## src/rtl/silent_sequencer.sv

```systemverilog
// silent_sequencer: frame-level controller for the silencer step calculator.
//
// On a frame trigger it applies the shadowed silencer settings, pulses
// DIN_VALID, streams DEPTH {intensity, phase} samples out of the drive buffer
// and then waits for the calculator to return DEPTH DOUT_VALID beats.  A
// single early trigger is queued; further triggers while busy are dropped.
// A watchdog aborts a frame whose results never arrive.
//
// Ports:
//   CLK, RST                       clock, synchronous active-high reset
//   UPDATE                         frame trigger
//   SET_UPDATE, SET_*              shadow-register load strobe and values
//   MEM_ADDR / MEM_DATA            drive-buffer read port (1-cycle latency)
//   DIN_VALID                      start pulse to the calculator
//   INTENSITY_OUT / PHASE_OUT      streamed sample
//   *_FIXED, *_S                   settings applied for the current frame
//   CALC_DOUT_VALID                calculator result beat
//   BUSY, FRAME_DONE, TIMEOUT_ERR  status
//
// Build option: define SILENT_SEQ_OVERRUN_CNT_EN to add OVERRUN_CLR and the
// saturating dropped-trigger counter OVERRUN_CNT.
module silent_sequencer #(
  parameter int DEPTH         = 249,
  parameter int DRAIN_TIMEOUT = 1024
) (
  input  logic                     CLK,
  input  logic                     RST,
  input  logic                     UPDATE,
  input  logic                     SET_UPDATE,
  input  logic [15:0]              SET_UPDATE_RATE_INTENSITY,
  input  logic [15:0]              SET_UPDATE_RATE_PHASE,
  input  logic [15:0]              SET_COMPLETION_STEPS_INTENSITY,
  input  logic [15:0]              SET_COMPLETION_STEPS_PHASE,
  input  logic                     SET_FIXED_COMPLETION_STEPS,
  output logic [$clog2(DEPTH)-1:0] MEM_ADDR,
  input  logic [23:0]              MEM_DATA,
  output logic                     DIN_VALID,
  output logic [15:0]              INTENSITY_OUT,
  output logic [7:0]               PHASE_OUT,
  output logic [15:0]              UPDATE_RATE_INTENSITY_FIXED,
  output logic [15:0]              UPDATE_RATE_PHASE_FIXED,
  output logic [15:0]              COMPLETION_STEPS_INTENSITY_S,
  output logic [15:0]              COMPLETION_STEPS_PHASE_S,
  output logic                     FIXED_COMPLETION_STEPS_S,
  input  logic                     CALC_DOUT_VALID,
  output logic                     BUSY,
  output logic                     FRAME_DONE,
  output logic                     TIMEOUT_ERR
`ifdef SILENT_SEQ_OVERRUN_CNT_EN
  ,
  input  logic                     OVERRUN_CLR,
  output logic [15:0]              OVERRUN_CNT
`endif
);

  localparam int AW = $clog2(DEPTH);
  localparam int CW = $clog2(DEPTH + 1);
  localparam int TW = $clog2(DRAIN_TIMEOUT + 1);

  localparam logic [AW-1:0] LAST_IDX  = AW'(DEPTH - 1);
  localparam logic [CW-1:0] BEAT_FULL = CW'(DEPTH);
  localparam logic [TW-1:0] WD_LAST   = TW'(DRAIN_TIMEOUT - 1);

  typedef enum logic [1:0] {IDLE, LOAD, STREAM, DRAIN} state_t;

  state_t        state_q, state_d;
  logic [AW-1:0] k_q;
  logic [CW-1:0] beat_q;
  logic [TW-1:0] wd_q;
  logic          pending_q;
  logic          start;
  logic          wd_expire;

  logic [15:0]   sh_rate_i, sh_rate_p, sh_steps_i, sh_steps_p;
  logic          sh_fixed;
  logic [15:0]   src_rate_i, src_rate_p, src_steps_i, src_steps_p;
  logic          src_fixed;

  logic [15:0]   intensity_p1;
  logic [7:0]    phase_p1;

  // A zero completion-step count would divide by zero in the calculator.
  function automatic logic [15:0] clamp_steps(input logic [15:0] v);
    return (v == 16'd0) ? 16'd1 : v;
  endfunction

  // A strobe coincident with the start wins over the older shadow contents.
  always_comb begin
    src_rate_i  = SET_UPDATE ? SET_UPDATE_RATE_INTENSITY      : sh_rate_i;
    src_rate_p  = SET_UPDATE ? SET_UPDATE_RATE_PHASE          : sh_rate_p;
    src_steps_i = SET_UPDATE ? SET_COMPLETION_STEPS_INTENSITY : sh_steps_i;
    src_steps_p = SET_UPDATE ? SET_COMPLETION_STEPS_PHASE     : sh_steps_p;
    src_fixed   = SET_UPDATE ? SET_FIXED_COMPLETION_STEPS     : sh_fixed;
  end

  always_comb begin
    state_d    = state_q;
    DIN_VALID  = 1'b0;
    MEM_ADDR   = '0;
    FRAME_DONE = 1'b0;
    start      = 1'b0;
    wd_expire  = 1'b0;
    case (state_q)
      IDLE: begin
        if (UPDATE || pending_q) begin
          start   = 1'b1;
          state_d = LOAD;
        end
      end
      LOAD: begin
        DIN_VALID = 1'b1;
        state_d   = STREAM;
      end
      STREAM: begin
        // Address runs one ahead of the sample index to hide the read latency.
        MEM_ADDR = (k_q == LAST_IDX) ? LAST_IDX : k_q + 1'b1;
        if (k_q == LAST_IDX) state_d = DRAIN;
      end
      DRAIN: begin
        if (beat_q == BEAT_FULL) begin
          FRAME_DONE = 1'b1;
          state_d    = IDLE;
        end else if (wd_q == WD_LAST) begin
          wd_expire = 1'b1;
          state_d   = IDLE;
        end
      end
      default: state_d = IDLE;
    endcase
  end

  assign BUSY = (state_q != IDLE);

  always_ff @(posedge CLK) begin
    if (RST) begin
      state_q     <= IDLE;
      k_q         <= '0;
      beat_q      <= '0;
      wd_q        <= '0;
      pending_q   <= 1'b0;
      TIMEOUT_ERR <= 1'b0;
    end else begin
      state_q <= state_d;
      k_q     <= (state_q == STREAM) ? k_q + 1'b1 : '0;
      wd_q    <= (state_q == DRAIN) ? wd_q + 1'b1 : '0;
      // Fixed-mode results can start during STREAM, so beats count from LOAD.
      if (state_q == IDLE)
        beat_q <= '0;
      else if (CALC_DOUT_VALID && beat_q != BEAT_FULL)
        beat_q <= beat_q + 1'b1;
      if (start)
        pending_q <= 1'b0;
      else if (BUSY && UPDATE)
        pending_q <= 1'b1;
      if (wd_expire) TIMEOUT_ERR <= 1'b1;
    end
  end

  always_ff @(posedge CLK) begin
    if (RST) begin
      sh_rate_i                    <= 16'hFFFF;
      sh_rate_p                    <= 16'hFFFF;
      sh_steps_i                   <= 16'd1;
      sh_steps_p                   <= 16'd1;
      sh_fixed                     <= 1'b0;
      UPDATE_RATE_INTENSITY_FIXED  <= 16'hFFFF;
      UPDATE_RATE_PHASE_FIXED      <= 16'hFFFF;
      COMPLETION_STEPS_INTENSITY_S <= 16'd1;
      COMPLETION_STEPS_PHASE_S     <= 16'd1;
      FIXED_COMPLETION_STEPS_S     <= 1'b0;
    end else begin
      if (SET_UPDATE) begin
        sh_rate_i  <= SET_UPDATE_RATE_INTENSITY;
        sh_rate_p  <= SET_UPDATE_RATE_PHASE;
        sh_steps_i <= SET_COMPLETION_STEPS_INTENSITY;
        sh_steps_p <= SET_COMPLETION_STEPS_PHASE;
        sh_fixed   <= SET_FIXED_COMPLETION_STEPS;
      end
      // Applied settings only change on leaving IDLE: stable for a whole frame.
      if (start) begin
        UPDATE_RATE_INTENSITY_FIXED  <= src_rate_i;
        UPDATE_RATE_PHASE_FIXED      <= src_rate_p;
        COMPLETION_STEPS_INTENSITY_S <= clamp_steps(src_steps_i);
        COMPLETION_STEPS_PHASE_S     <= clamp_steps(src_steps_p);
        FIXED_COMPLETION_STEPS_S     <= src_fixed;
      end
    end
  end

  // Stage p1: registered read data, forced to zero outside the stream window.
  always_ff @(posedge CLK) begin
    if (RST || state_q != STREAM) begin
      intensity_p1 <= '0;
      phase_p1     <= '0;
    end else begin
      intensity_p1 <= MEM_DATA[23:8];
      phase_p1     <= MEM_DATA[7:0];
    end
  end

  assign INTENSITY_OUT = intensity_p1;
  assign PHASE_OUT     = phase_p1;

`ifdef SILENT_SEQ_OVERRUN_CNT_EN
  logic drop;
  assign drop = BUSY && UPDATE && pending_q;

  always_ff @(posedge CLK) begin
    if (RST)
      OVERRUN_CNT <= '0;
    else if (OVERRUN_CLR)
      OVERRUN_CNT <= drop ? 16'd1 : 16'd0;
    else if (drop && OVERRUN_CNT != 16'hFFFF)
      OVERRUN_CNT <= OVERRUN_CNT + 16'd1;
  end
`endif

endmodule
```

## config.mk

```make
export PLATFORM = ihp-sg13g2
export DESIGN_NAME = silent_sequencer
export DESIGN_NICKNAME = d
export VERILOG_FILES = /design/src/rtl/silent_sequencer.sv
export SDC_FILE = /design/constraint.sdc
export NUM_CORES = 1
export LEC_CHECK = 0
export BUFFER_PORTS_ARGS = -buffer_cell sg13g2_buf_1
export CORE_UTILIZATION = 50
export DETAILED_ROUTE_END_ITERATION = 10
export GPL_TIMING_DRIVEN = 0
export PLACE_DENSITY = 0.83
export SETUP_SLACK_MARGIN = 0.4
export SYNTH_ARGS = -nofsm -noshare
export SYNTH_HDL_FRONTEND = slang
export SYNTH_SLANG_ARGS = --single-unit
```

## constraint.sdc

```tcl
create_clock -name CLK -period 1.8 [get_ports CLK]
set_input_delay 0.18 -clock CLK [delete_from_list [all_inputs] [get_ports CLK]]
set_output_delay 0.18 -clock CLK [all_outputs]
set_load 0.005 [all_outputs]
```

**Yosys cells after proc, flatten, opt, wreduce, memory -nomap -nowiden**

Index checks and enable logic that the tools add are counted.

- Flip-flop bits (word level): 185
- Input bits: 94
- Output and inout bits: 101
- Logic and storage cells: 69

- Add/sub/neg operators: 3
- Eq/ne operators: 11
- Multiplexer cells: 22
- Bitwise logic cells: 2
- Reduce and logical (&&, ||, !) cells: 13

Operators by type and width:

| operator | count |
|---|---|
| $mux W16 | 6 |
| $logic_not A16 Y1 | 2 |
| $add A8 B1 Y8 const B | 2 |
| $eq A8 B8 Y1 const B | 2 |
| $mux W8 | 2 |
| $add A11 B1 Y11 const B | 1 |
| $eq A11 B10 Y1 const B | 1 |
| $mux W1 | 9 |
| $mux W2 | 4 |
| $ne A8 B8 Y1 const B | 1 |
| $pmux W2 S4 | 1 |
| $reduce_or A2 Y1 | 4 |
| $ne A2 B2 Y1 const B | 3 |
| $eq A2 B2 Y1 const B | 2 |
| $ne A3 B3 Y1 const B | 1 |
| $reduce_and A3 Y1 | 1 |
| $eq A2 B1 Y1 const B | 1 |
| $logic_and A1 B1 Y1 | 2 |
| $logic_not A2 Y1 | 1 |
| $logic_or A1 B1 Y1 | 2 |
| $not A1 Y1 | 2 |
| $reduce_bool A2 Y1 | 1 |

**Logic depth before layout (Yosys ltp)**

Gate-level depths: netlist of the first run.

- Depth in word-level cells: 4
- Depth in mapped cells: 7
- Mapped depth without buffers: 4

**Worst setup path after synthesis of the first run**

Ideal clock, no wire load.

- Path type: flip-flop to flip-flop
- Start: reg state_q[1]
- End: reg COMPLETION_STEPS_INTENSITY_S[1]
- Library setup time: 0.128 ns
- Data arrival time: 0.806 ns
- Required time: 1.672 ns
- Path slack: 0.866 ns
- Cell stages (with the launch flop): 8
- Path buffers: 3
- Clock period less this slack: 0.934 ns
- Cells stage by stage: dfrbpq_1 -> or2_1 -> buf_4 -> nor2_2 -> buf_16 -> buf_16 -> nor2_1 -> nor3_2

- Cells in the longest elaborated chain, start to end: 2

RTL lines:

| item | RTL line | source |
|---|---|---|
| from (decl) | 66 | `state_t state_q, state_d;` |
| from (signal assigned) | 143 | `state_q <= state_d;` |
| $logic_not A2 Y1 | 103 | `case (state_q)` |
| $mux W1 | 103 |  |
| to (signal assigned) | 183 | `COMPLETION_STEPS_INTENSITY_S <= clamp_steps(src_steps_i);` |
| to (decl) | 42 | `output logic [15:0] COMPLETION_STEPS_INTENSITY_S,` |

No other way between the ends.
A chain may end at the register's enable or synchronous reset.

**Worst setup path in the final report of the first run**

- Start: reg k_q[0]
- End: out MEM_ADDR[7]

- Cells in the longest elaborated chain, start to end: 3
- Elaborated cells on any way between the ends: 4
- Classes of those cells: add/sub: 1; eq/ne: 1; mux: 2

RTL lines:

| item | RTL line | source |
|---|---|---|
| from (decl) | 67 | `logic [AW-1:0] k_q;` |
| from (signal assigned) | 144 | `k_q <= (state_q == STREAM) ? k_q + 1'b1 : '0;` |
| $add A8 B1 Y8 or $eq A8 B8 Y1 (tied branches) | 116 | `MEM_ADDR = (k_q == LAST_IDX) ? LAST_IDX : k_q + 1'b1;` |
| $mux W8 * | 116 |  |
| $mux W8 * | 103 |  |
| to (decl) | 35 | `output logic [$clog2(DEPTH)-1:0] MEM_ADDR,` |

Mark *: on every way between the ends. The rest lies on a longest branch, timed or not.

==> qor.csv, run 1 <==
metric,value,unit
tightestPinTransition,0.283,ns
min_period,1.36,ns
hold_path_end,beat_q[0],
slew_headroom,0.887,
regToRegEndpoint,INTENSITY_OUT[12],
fin_ws,0.443,ns
fin_crit_sh,0.754,
violations,fanout limit,
cp_max_fo,7,
p_leak,732,nW
cts_buffers,49,
drv_cap,0,
dp_slack,0.0232,ns
routabilityCongestion,0.528,
die_area,43800,µm²
ys_warn_count,1,
start_kind,register,
wl_metal4,702,µm
finalWirelength,32100,µm
critPathTopFamily,buffers and inverters,
grt_antenna_before_repair,0,
avgRoutedWirePerCell,25.9,µm
synth_flop_cell,dfrbpq_1,
drv_fanout,1,
ios,195,
fin_tns_setup,0,ns
dieWidth,209,µm
whs_path_depth,3,
final_nets,1331,
dpl-instance-area,18200,µm²
cts_sinks,185,
placementRows,45,
ys_types,30,
syn_area,15200,µm²
drv_slew,0,
hold_slack,0.0382,ns
place_inst,1155,
cp_slowest_stage_delay,0.19,ns
ir_worst_vdd,0.00651,V
clock_latency,0.38,ns
cp_slowest_cell,dfrbpq_2,
clock.fmax,0.737,GHz
critPathKind,register to output pin,
worstHoldPathType,input pin to register,
insertedDiodeCount,0,
vias,6282,
setup_viol,0,
grt_pass1_vias,6869,
rrSetupSlack,0.53,ns
track_usage,0.0987,
utilization,0.686,
cts_tree,done,
coreArea,29600,µm²
critPathCaptureType,output pin,
p_per_area,542,nW/µm²
metal2_length,17800,µm
clockBufferDepth,3,
total_power,11.0,mW
area_delta_synth_final,33.7,%
grt_pass1_wl,48900,µm
initial_utilization,0.513,
finalHoldViolCount,0,
nWellTaps,0,
syn_inst,737,
drtIter0Drc,242,
min_from,CALC_DOUT_VALID,
drive_gt1_frac,0.114,
clk_root_buffer_cell,buf_8,
grt_max_degree,17,
portBuffers,192,
remaining_drc_errors,0,
worstPathCellList,buf_8 > nand3_1 > buf_4 > nor3_2 > xnor2_1 > nor2_1 > buf_1,
syn_avg_cell_area,20.6,µm²
r2r_start,state_q[0],
htreeDepth,5,
stdcell_area,20300,µm²
final_cell_count_no_fill,1242,
die_h,209,µm
synth-seq-area-share,0.597,
required,1.62,ns
rsz0062_at_grt,yes,
fin_worst_skew,0.00861,ns
critical_path_arrival,1.18,ns
ant_nets,0,
drt-pass1-iter-count,4,
status,finished with violations,
wl_metal3,13600,µm
grt_overflow_total,0,
critPathBufInv,3,
cts.clk_slew.worst_paths,0.03,ns
vias_per_cell,5.06,
dpl.hpwl,24600,µm
reg2reg_depth,8,
ys_ff_latch,185,
-- cell usage after synthesis, types with 2 or more instances --
cell / n / area share
dfrbpq_1: 185 / 0.60
nor2_1: 95 / 0.045
mux2_1: 68 / 0.081
o21ai_1: 61 / 0.036
or2_1: 44 / 0.026
nor2b_1: 39 / 0.023
inv_1: 34 / 0.012
nor3_2: 30 / 0.032
and2_1: 26 / 0.016
nand2_1: 15 / 0.0072
nor3_1: 15 / 0.0090
buf_2: 14 / 0.0084
xor2_1: 14 / 0.013
buf_4: 12 / 0.011
buf_8: 12 / 0.019
buf_1: 9 / 0.0043
nand4_1: 9 / 0.0065
nor4_1: 9 / 0.0065
xnor2_1: 9 / 0.0086
nand3_1: 8 / 0.0048
a21oi_1: 7 / 0.0042
and4_1: 4 / 0.0038
buf_16: 4 / 0.012
nand2b_1: 3 / 0.0018
or4_1: 3 / 0.0029
a221oi_1: 2 / 0.0019
nand3b_1: 2 / 0.0017
nor2_2: 2 / 0.0014
-- final cells by class --
type	count	area [µm²]
Buffer	51	846
Clock buffer	49	1500
Clock inverter	7	38.1
Fill cell	1330	9270
Inverter	34	185
Multi-Input combinational cell	466	5110
Sequential cell	185	9060
Tie cell	185	1340
Timing Repair Buffer	265	2190
-- worst min-delay path, cell delays in order --
cell	delay, ns
buf_1	0.08
nor2_1	0.07
nor3_1	0.04
-- cell families (layout without fill, tap and decap cells) --
logic type / count (synthesis) / count (layout) / synth area share
AOI/OAI and AO/OA: 70 / 70 / 0.0426
xor gates and xnor gates: 23 / 23 / 0.0220
buffers and inverters: 85 / 406 / 0.0670
DFF: 185 / 185 / 0.597
muxes: 68 / 68 / 0.0813
other: 1 / 185 / 0.000478
and+or+nand+nor: 305 / 305 / 0.189
-- registers in the layout (all words and copies together), names as in the netlist, 2 cells and up --
name                          flops
sh_rate_p                        16
COMPLETION_STEPS_PHASE_S         16
k_q                               8
UPDATE_RATE_INTENSITY_FIXED      16
UPDATE_RATE_PHASE_FIXED          16
sh_steps_p                       16
PHASE_OUT                         8
sh_steps_i                       16
beat_q                            8
COMPLETION_STEPS_INTENSITY_S     16
INTENSITY_OUT                    16
wd_q                             11
sh_rate_i                        16
state_q                           2
-- per-layer routing --
metal / vias to the layer above / track usage / share of wire
Metal2: 2784 / 0.256 / 0.56
Metal3: 86 / 0.148 / 0.42
Metal5: - / 0 / 0
Metal4: 0 / 0.00261 / 0.022
Metal1: 3412 / - / -
-- how the worst max path moves through the flow --
stage / slack, ns / end / cells past startpoint / startpoint
after floorplan: 0.87 / COMPLETION_STEPS_INTENSITY_S[1] / 7 / state_q[1]
after global placement: 0.57 / MEM_ADDR[0] / 5 / k_q[0]
after detailed placement: 0.02 / COMPLETION_STEPS_PHASE_S[13] / 9 / state_q[1]
after CTS: 0.40 / MEM_ADDR[7] / 6 / k_q[0]
after global routing: 0.34 / MEM_ADDR[7] / 7 / k_q[0]
final: 0.44 / MEM_ADDR[7] / 7 / k_q[0]
-- power by group --
group / switching (mW) / total, mW / internal (mW)
clock: 1.28 / 3.93 / 2.65
combinational: 0.582 / 1.14 / 0.557
sequential: 0.0921 / 5.93 / 5.84
-- layout by cell type (no fill, tap or decap), types with 32 or more instances in the layout --
master,netlist,layout
buf_1,9,236
buf_8,12,47
dfrbpq_1,185,184
inv_1,34,41
mux2_1,68,68
nor2_1,95,95
nor2b_1,39,39
nor3_2,30,32
o21ai_1,61,61
or2_1,44,44
tiehi,1,185
-- timing repair --
action / CTS / global route
gates resized for setup: 9 / 12
pin swaps: 1 / 4
hold buffers: 24 / 0
endpoints found under the setup margin: 59 / 49
setup buffers: 3 / 4
hold endpoints to repair: 24 / 0
Note: power is estimated with default switching activity, not from simulation.
==> inputs of run 2 (changes only) <==
==> constraint.sdc (replaced) <==
create_clock -name CLK -period 1.3 [get_ports CLK]
set_input_delay 0.13 -clock CLK [delete_from_list [all_inputs] [get_ports CLK]]
set_output_delay 0.13 -clock CLK [all_outputs]
set_load 0.005 [all_outputs]
==> run 2 against run 1 <==
Net effect:
- the run ends with fanout limit, setup timing unresolved
- worst hold slack worse by 0.017 ns
- sequential cell count is the same
- wire length rose by 15%
- design area grew 9.7%
- highest routed layer unchanged
==> qor.csv, run 2 (synthesis gave the netlist of run 1 again) <==
metric,value,unit
cp_max_fo,5,
finalWirelength,36800,µm
grt_pass1_vias,7195,
drv_cap,0,
area_delta_synth_final,46.7,%
tightestPinTransition,0.261,ns
slew_headroom,0.896,
dpl.hpwl,24800,µm
dieWidth,209,µm
ant_nets,0,
min_period,1.48,ns
total_power,16.0,mW
remaining_drc_errors,0,
fin_tns_setup,-0.814,ns
clk_root_buffer_cell,buf_8,
grt_antenna_before_repair,0,
cts_tree,done,
ir_worst_vdd,0.0235,V
track_usage,0.110,
placementRows,45,
finalHoldViolCount,0,
drtIter0Drc,365,
startpoint,k_q[1],
mostFrequentLayoutCells,"buf_1, tiehi, dfrbpq_1, nor2_2, mux2_1",
critical_path_arrival,1.35,ns
grt_pass1_wl,54100,µm
violations,"fanout limit, setup timing",
cts_sinks,185,
place_inst,1155,
hold_slack,0.0216,ns
nWellTaps,0,
wl_metal4,1330,µm
vias_per_cell,5.25,
ios,195,
vias,6766,
utilization,0.753,
worstHoldPathType,input pin to register,
dp_slack,-0.420,ns
min_from,UPDATE,
clock_latency,0.38,ns
fin_worst_skew,0.0146,ns
grt_max_degree,17,
drt-pass1-iter-count,4,
start_kind,register,
coreArea,29600,µm²
critPathCaptureType,output pin,
final_nets,1376,
avgRoutedWirePerCell,28.6,µm
cts.clk_slew.worst_paths,0.03,ns
portBuffers,192,
p_leak,679,nW
drv_fanout,1,
metal2_length,20200,µm
fin_crit_sh,1.14,
clock.fmax,0.676,GHz
required,1.17,ns
status,finished with violations,
routabilityCongestion,0.577,
mostFrequentLayoutCell,buf_1,
die_area,43800,µm²
cts_buffers,49,
p_per_area,721,nW/µm²
clockBufferDepth,3,
critPathKind,register to output pin,
insertedDiodeCount,0,
setup_viol,8,
dpl-instance-area,18200,µm²
nFillCells,1113,
htreeDepth,5,
drv_slew,0,
final_cell_count_no_fill,1288,
initial_utilization,0.513,
wl_metal3,15200,µm
r2r_start,k_q[0],
drive_gt1_frac,0.220,
die_h,209,µm
stdcell_area,22300,µm²
rsz0062_at_grt,yes,
fin_ws,-0.179,ns
grt_overflow_total,0,
run 2: cell types whose count changed in the layout (fill, tap and decap cells not counted), moves of 6 or more:
| cell | delta |
|---|---|
| buf_1 | -12 |
| nor2_1 | -72 |
| buf_16 | +29 |
| dfrbpq_2 | +6 |
| buf_2 | +17 |
| buf_8 | +11 |
| dfrbpq_1 | -6 |
| nor2_2 | +72 |
run 2: power breakdown:
part / internal [mW] / switching (mW) / total, mW
registers: 8.09 / 0.143 / 8.23
clock network: 3.68 / 1.82 / 5.50
logic: 1.33 / 0.986 / 2.31
total: 13.1 / 2.95 / 16.0
run 2: cell type report:
class	instances	area [µm²]	share of cell area
Sequential cell	185	9080	0.408
Inverter	34	185	0.00832
Clock buffer	50	1510	0.0679
Timing Repair Buffer	310	3550	0.159
Tie cell	185	1340	0.0603
Clock inverter	7	38.1	0.00171
Buffer	51	1140	0.0513
Multi-Input combinational cell	466	5410	0.243
run 2: per-layer routing:
layer | GRT usage | part of all wire | vias to the layer above
Metal5 | 0 | 0 | -
Metal1 | - | - | 3507
Metal4 | 0.00472 | 0.036 | 0
Metal3 | 0.165 | 0.41 | 172
Metal2 | 0.282 | 0.55 | 3087
run 2: timing repair:
item	4_1_cts	5_1_grt
hold buffers	26	0
gates resized for setup	192	45
pin swaps	46	38
endpoints found under the hold margin	26	0
endpoints found under the setup margin	153	154
setup buffers	40	10
run 2: critical path, stage by stage, from the launching register on:
cell      delay [ns]
dfrbpq_1        0.23
nand3_1         0.18
buf_2           0.15
nor3_2          0.12
xnor2_1         0.17
nor2_1          0.06
buf_2           0.08
run 2: worst paths after layout:
kind,end,slack (ns),depth (start not counted)
worst max-delay path,MEM_ADDR[7],-0.18,6
worst min-delay path,pending_q,0.02,3
worst max register to register,k_q[1],-0.07,13
worst min register to register,UPDATE_RATE_INTENSITY_FIXED[9],0.29,2
==> inputs of run 3 (changes only) <==
--- a/config.mk
+++ b/config.mk
@@ -6,9 +6,11 @@
 export NUM_CORES = 1
 export LEC_CHECK = 0
 export BUFFER_PORTS_ARGS = -buffer_cell sg13g2_buf_1
+export CORE_ASPECT_RATIO = 0.7
 export CORE_UTILIZATION = 50
 export DETAILED_ROUTE_END_ITERATION = 10
 export GPL_TIMING_DRIVEN = 0
+export HOLD_SLACK_MARGIN = 0.06
 export PLACE_DENSITY = 0.83
 export SETUP_SLACK_MARGIN = 0.4
 export SYNTH_ARGS = -nofsm -noshare
==> run 3 against run 2 <==
Net effect:
- the flow still finishes with violations (fanout limit, setup timing)
- die area rose by 0.44%
- cell count rose by 5.6%
- global-route usage fell by 0.14 points
- total power fell by 0.24%
- critical path depth rose by 1
- worst hold slack improved by 0.066 ns
- setup slack improved by 0.053 ns
- critical path type unchanged
- critical endpoint unchanged
- highest routed layer unchanged
==> qor.csv, run 3 (synthesis gave the netlist of run 1 again) <==
metric,value,unit
dp_slack,-0.431,ns
drt-pass1-iter-count,4,
track_usage,0.108,
avgRoutedWirePerCell,27.5,µm
critPathCaptureType,output pin,
setup_viol,6,
critical_path_arrival,1.30,ns
metal2_length,20900,µm
grt_overflow_total,0,
dpl.hpwl,24600,µm
remaining_drc_errors,0,
wl_metal3,15000,µm
htreeDepth,5,
stdcell_area,23200,µm²
final_nets,1448,
dieWidth,243,µm
cts_buffers,49,
initial_utilization,0.508,
vias_per_cell,5.27,
die_h,181,µm
nWellTaps,0,
clock.fmax,0.701,GHz
cp_max_fo,3,
fin_worst_skew,0.00516,ns
fin_ws,-0.126,ns
insertedDiodeCount,0,
wl_metal4,1500,µm
hold_slack,0.0877,ns
finalHoldViolCount,0,
cts_sinks,185,
ir_worst_vdd,0.00715,V
tightestPinTransition,0.291,ns
ant_nets,0,
drv_cap,0,
worstHoldPathType,input pin to register,
grt_pass1_wl,54600,µm
slew_headroom,0.884,
clockBufferDepth,3,
p_leak,658,nW
ios,195,
clk_root_buffer_cell,buf_8,
critPathKind,register to output pin,
clock_latency,0.37,ns
drv_fanout,1,
p_comb_frac,0.142,
portBuffers,192,
rrSetupSlack,0.04,ns
violations,"fanout limit, setup timing",
internal_power,13.1,mW
place_inst,1155,
switching_share,0.184,
die_area,44000,µm²
coreArea,29900,µm²
grt_max_degree,17,
routabilityCongestion,0.552,
dpl-instance-area,18200,µm²
p_sw,2.94,mW
clockPowerShare,0.343,
cts.clk_slew.worst_paths,0.03,ns
nFillCells,1090,
drv_slew,0,
mostFrequentLayoutCell,buf_1,
drive_gt1_frac,0.205,
mostFrequentLayoutCells,"buf_1, tiehi, dfrbpq_1, dlygate4sd3_1, buf_8",
p_per_area,691,nW/µm²
cts_tree,done,
vias,7163,
multi_input_area,5380,µm²
seq_area,9090,µm²
status,finished with violations,
rsz0062_at_grt,yes,
top_layer_used,Metal4,
finalWirelength,37400,µm
placementRows,38,
start_kind,register,
required,1.17,ns
sequentialPowerShare,0.515,
drtIter0Drc,411,
final_cell_count_no_fill,1360,
grt_pass1_vias,7391,
min_period,1.43,ns
fin_crit_sh,1.10,
grt_antenna_before_repair,0,
area_delta_synth_final,52.6,%
-- run 3: power groups by stage --
stage	Clock (mW)	Combinational, mW	Sequential [mW]
2_1_floorplan	0	0.944	8.26
3_3_place_gp	0	1.41	8.26
3_5_place_dp	0	1.50	8.28
4_1_cts	5.50	2.05	8.23
5_1_grt	5.79	2.44	8.27
6_report	5.49	2.27	8.24
-- run 3: area by class of cell --
class | count | area share
Buffer | 51 | 0.0450
Multi-Input combinational cell | 466 | 0.232
Timing Repair Buffer | 382 | 0.197
Clock inverter | 7 | 0.00165
Tie cell | 185 | 0.0580
Clock buffer | 50 | 0.0653
Inverter | 34 | 0.00807
Sequential cell | 185 | 0.392
-- run 3: worst max-delay path, cell delays in order (launching register included) --
cell      delay [ns]
dfrbpq_2        0.19
buf_8           0.07
nand3_1         0.15
buf_2           0.13
nor3_2          0.09
xnor2_1         0.12
nor2_1          0.08
buf_2           0.09
-- run 3: path summary, 6_finish.rpt --
check	from	cells after the start	end
hold reg to reg	UPDATE_RATE_PHASE_FIXED[9]	2	UPDATE_RATE_PHASE_FIXED[9]
setup / recovery	k_q[0]	7	MEM_ADDR[7]
setup reg to reg	state_q[0]	11	PHASE_OUT[6]
hold / removal	CALC_DOUT_VALID	5	beat_q[1]
-- run 3: timing repair --
action	4_1_cts	5_1_grt
endpoints found under the hold margin	86	0
endpoints found under the setup margin	151	137
setup buffers	33	28
resized for setup	160	75
pin swaps	47	58
hold buffers	87	0
-- run 3: layer usage --
layer   vias up  track usage
Metal1     3651            -
Metal2     3297        0.278
Metal3      215        0.162
Metal4        0      0.00430
Metal5        -            0
-- run 3: stage by stage --
stage | power, mW | utilization | TNS, ns
after floorplan | 9.21 | - | 0
after global placement | 9.67 | 0.600 | 0
after detailed placement | 9.78 | 0.610 | -23.17
after CTS | 15.8 | 0.751 | -0.274
after global routing | 16.5 | 0.776 | -1.22
final | 16.0 | 0.776 | -0.566
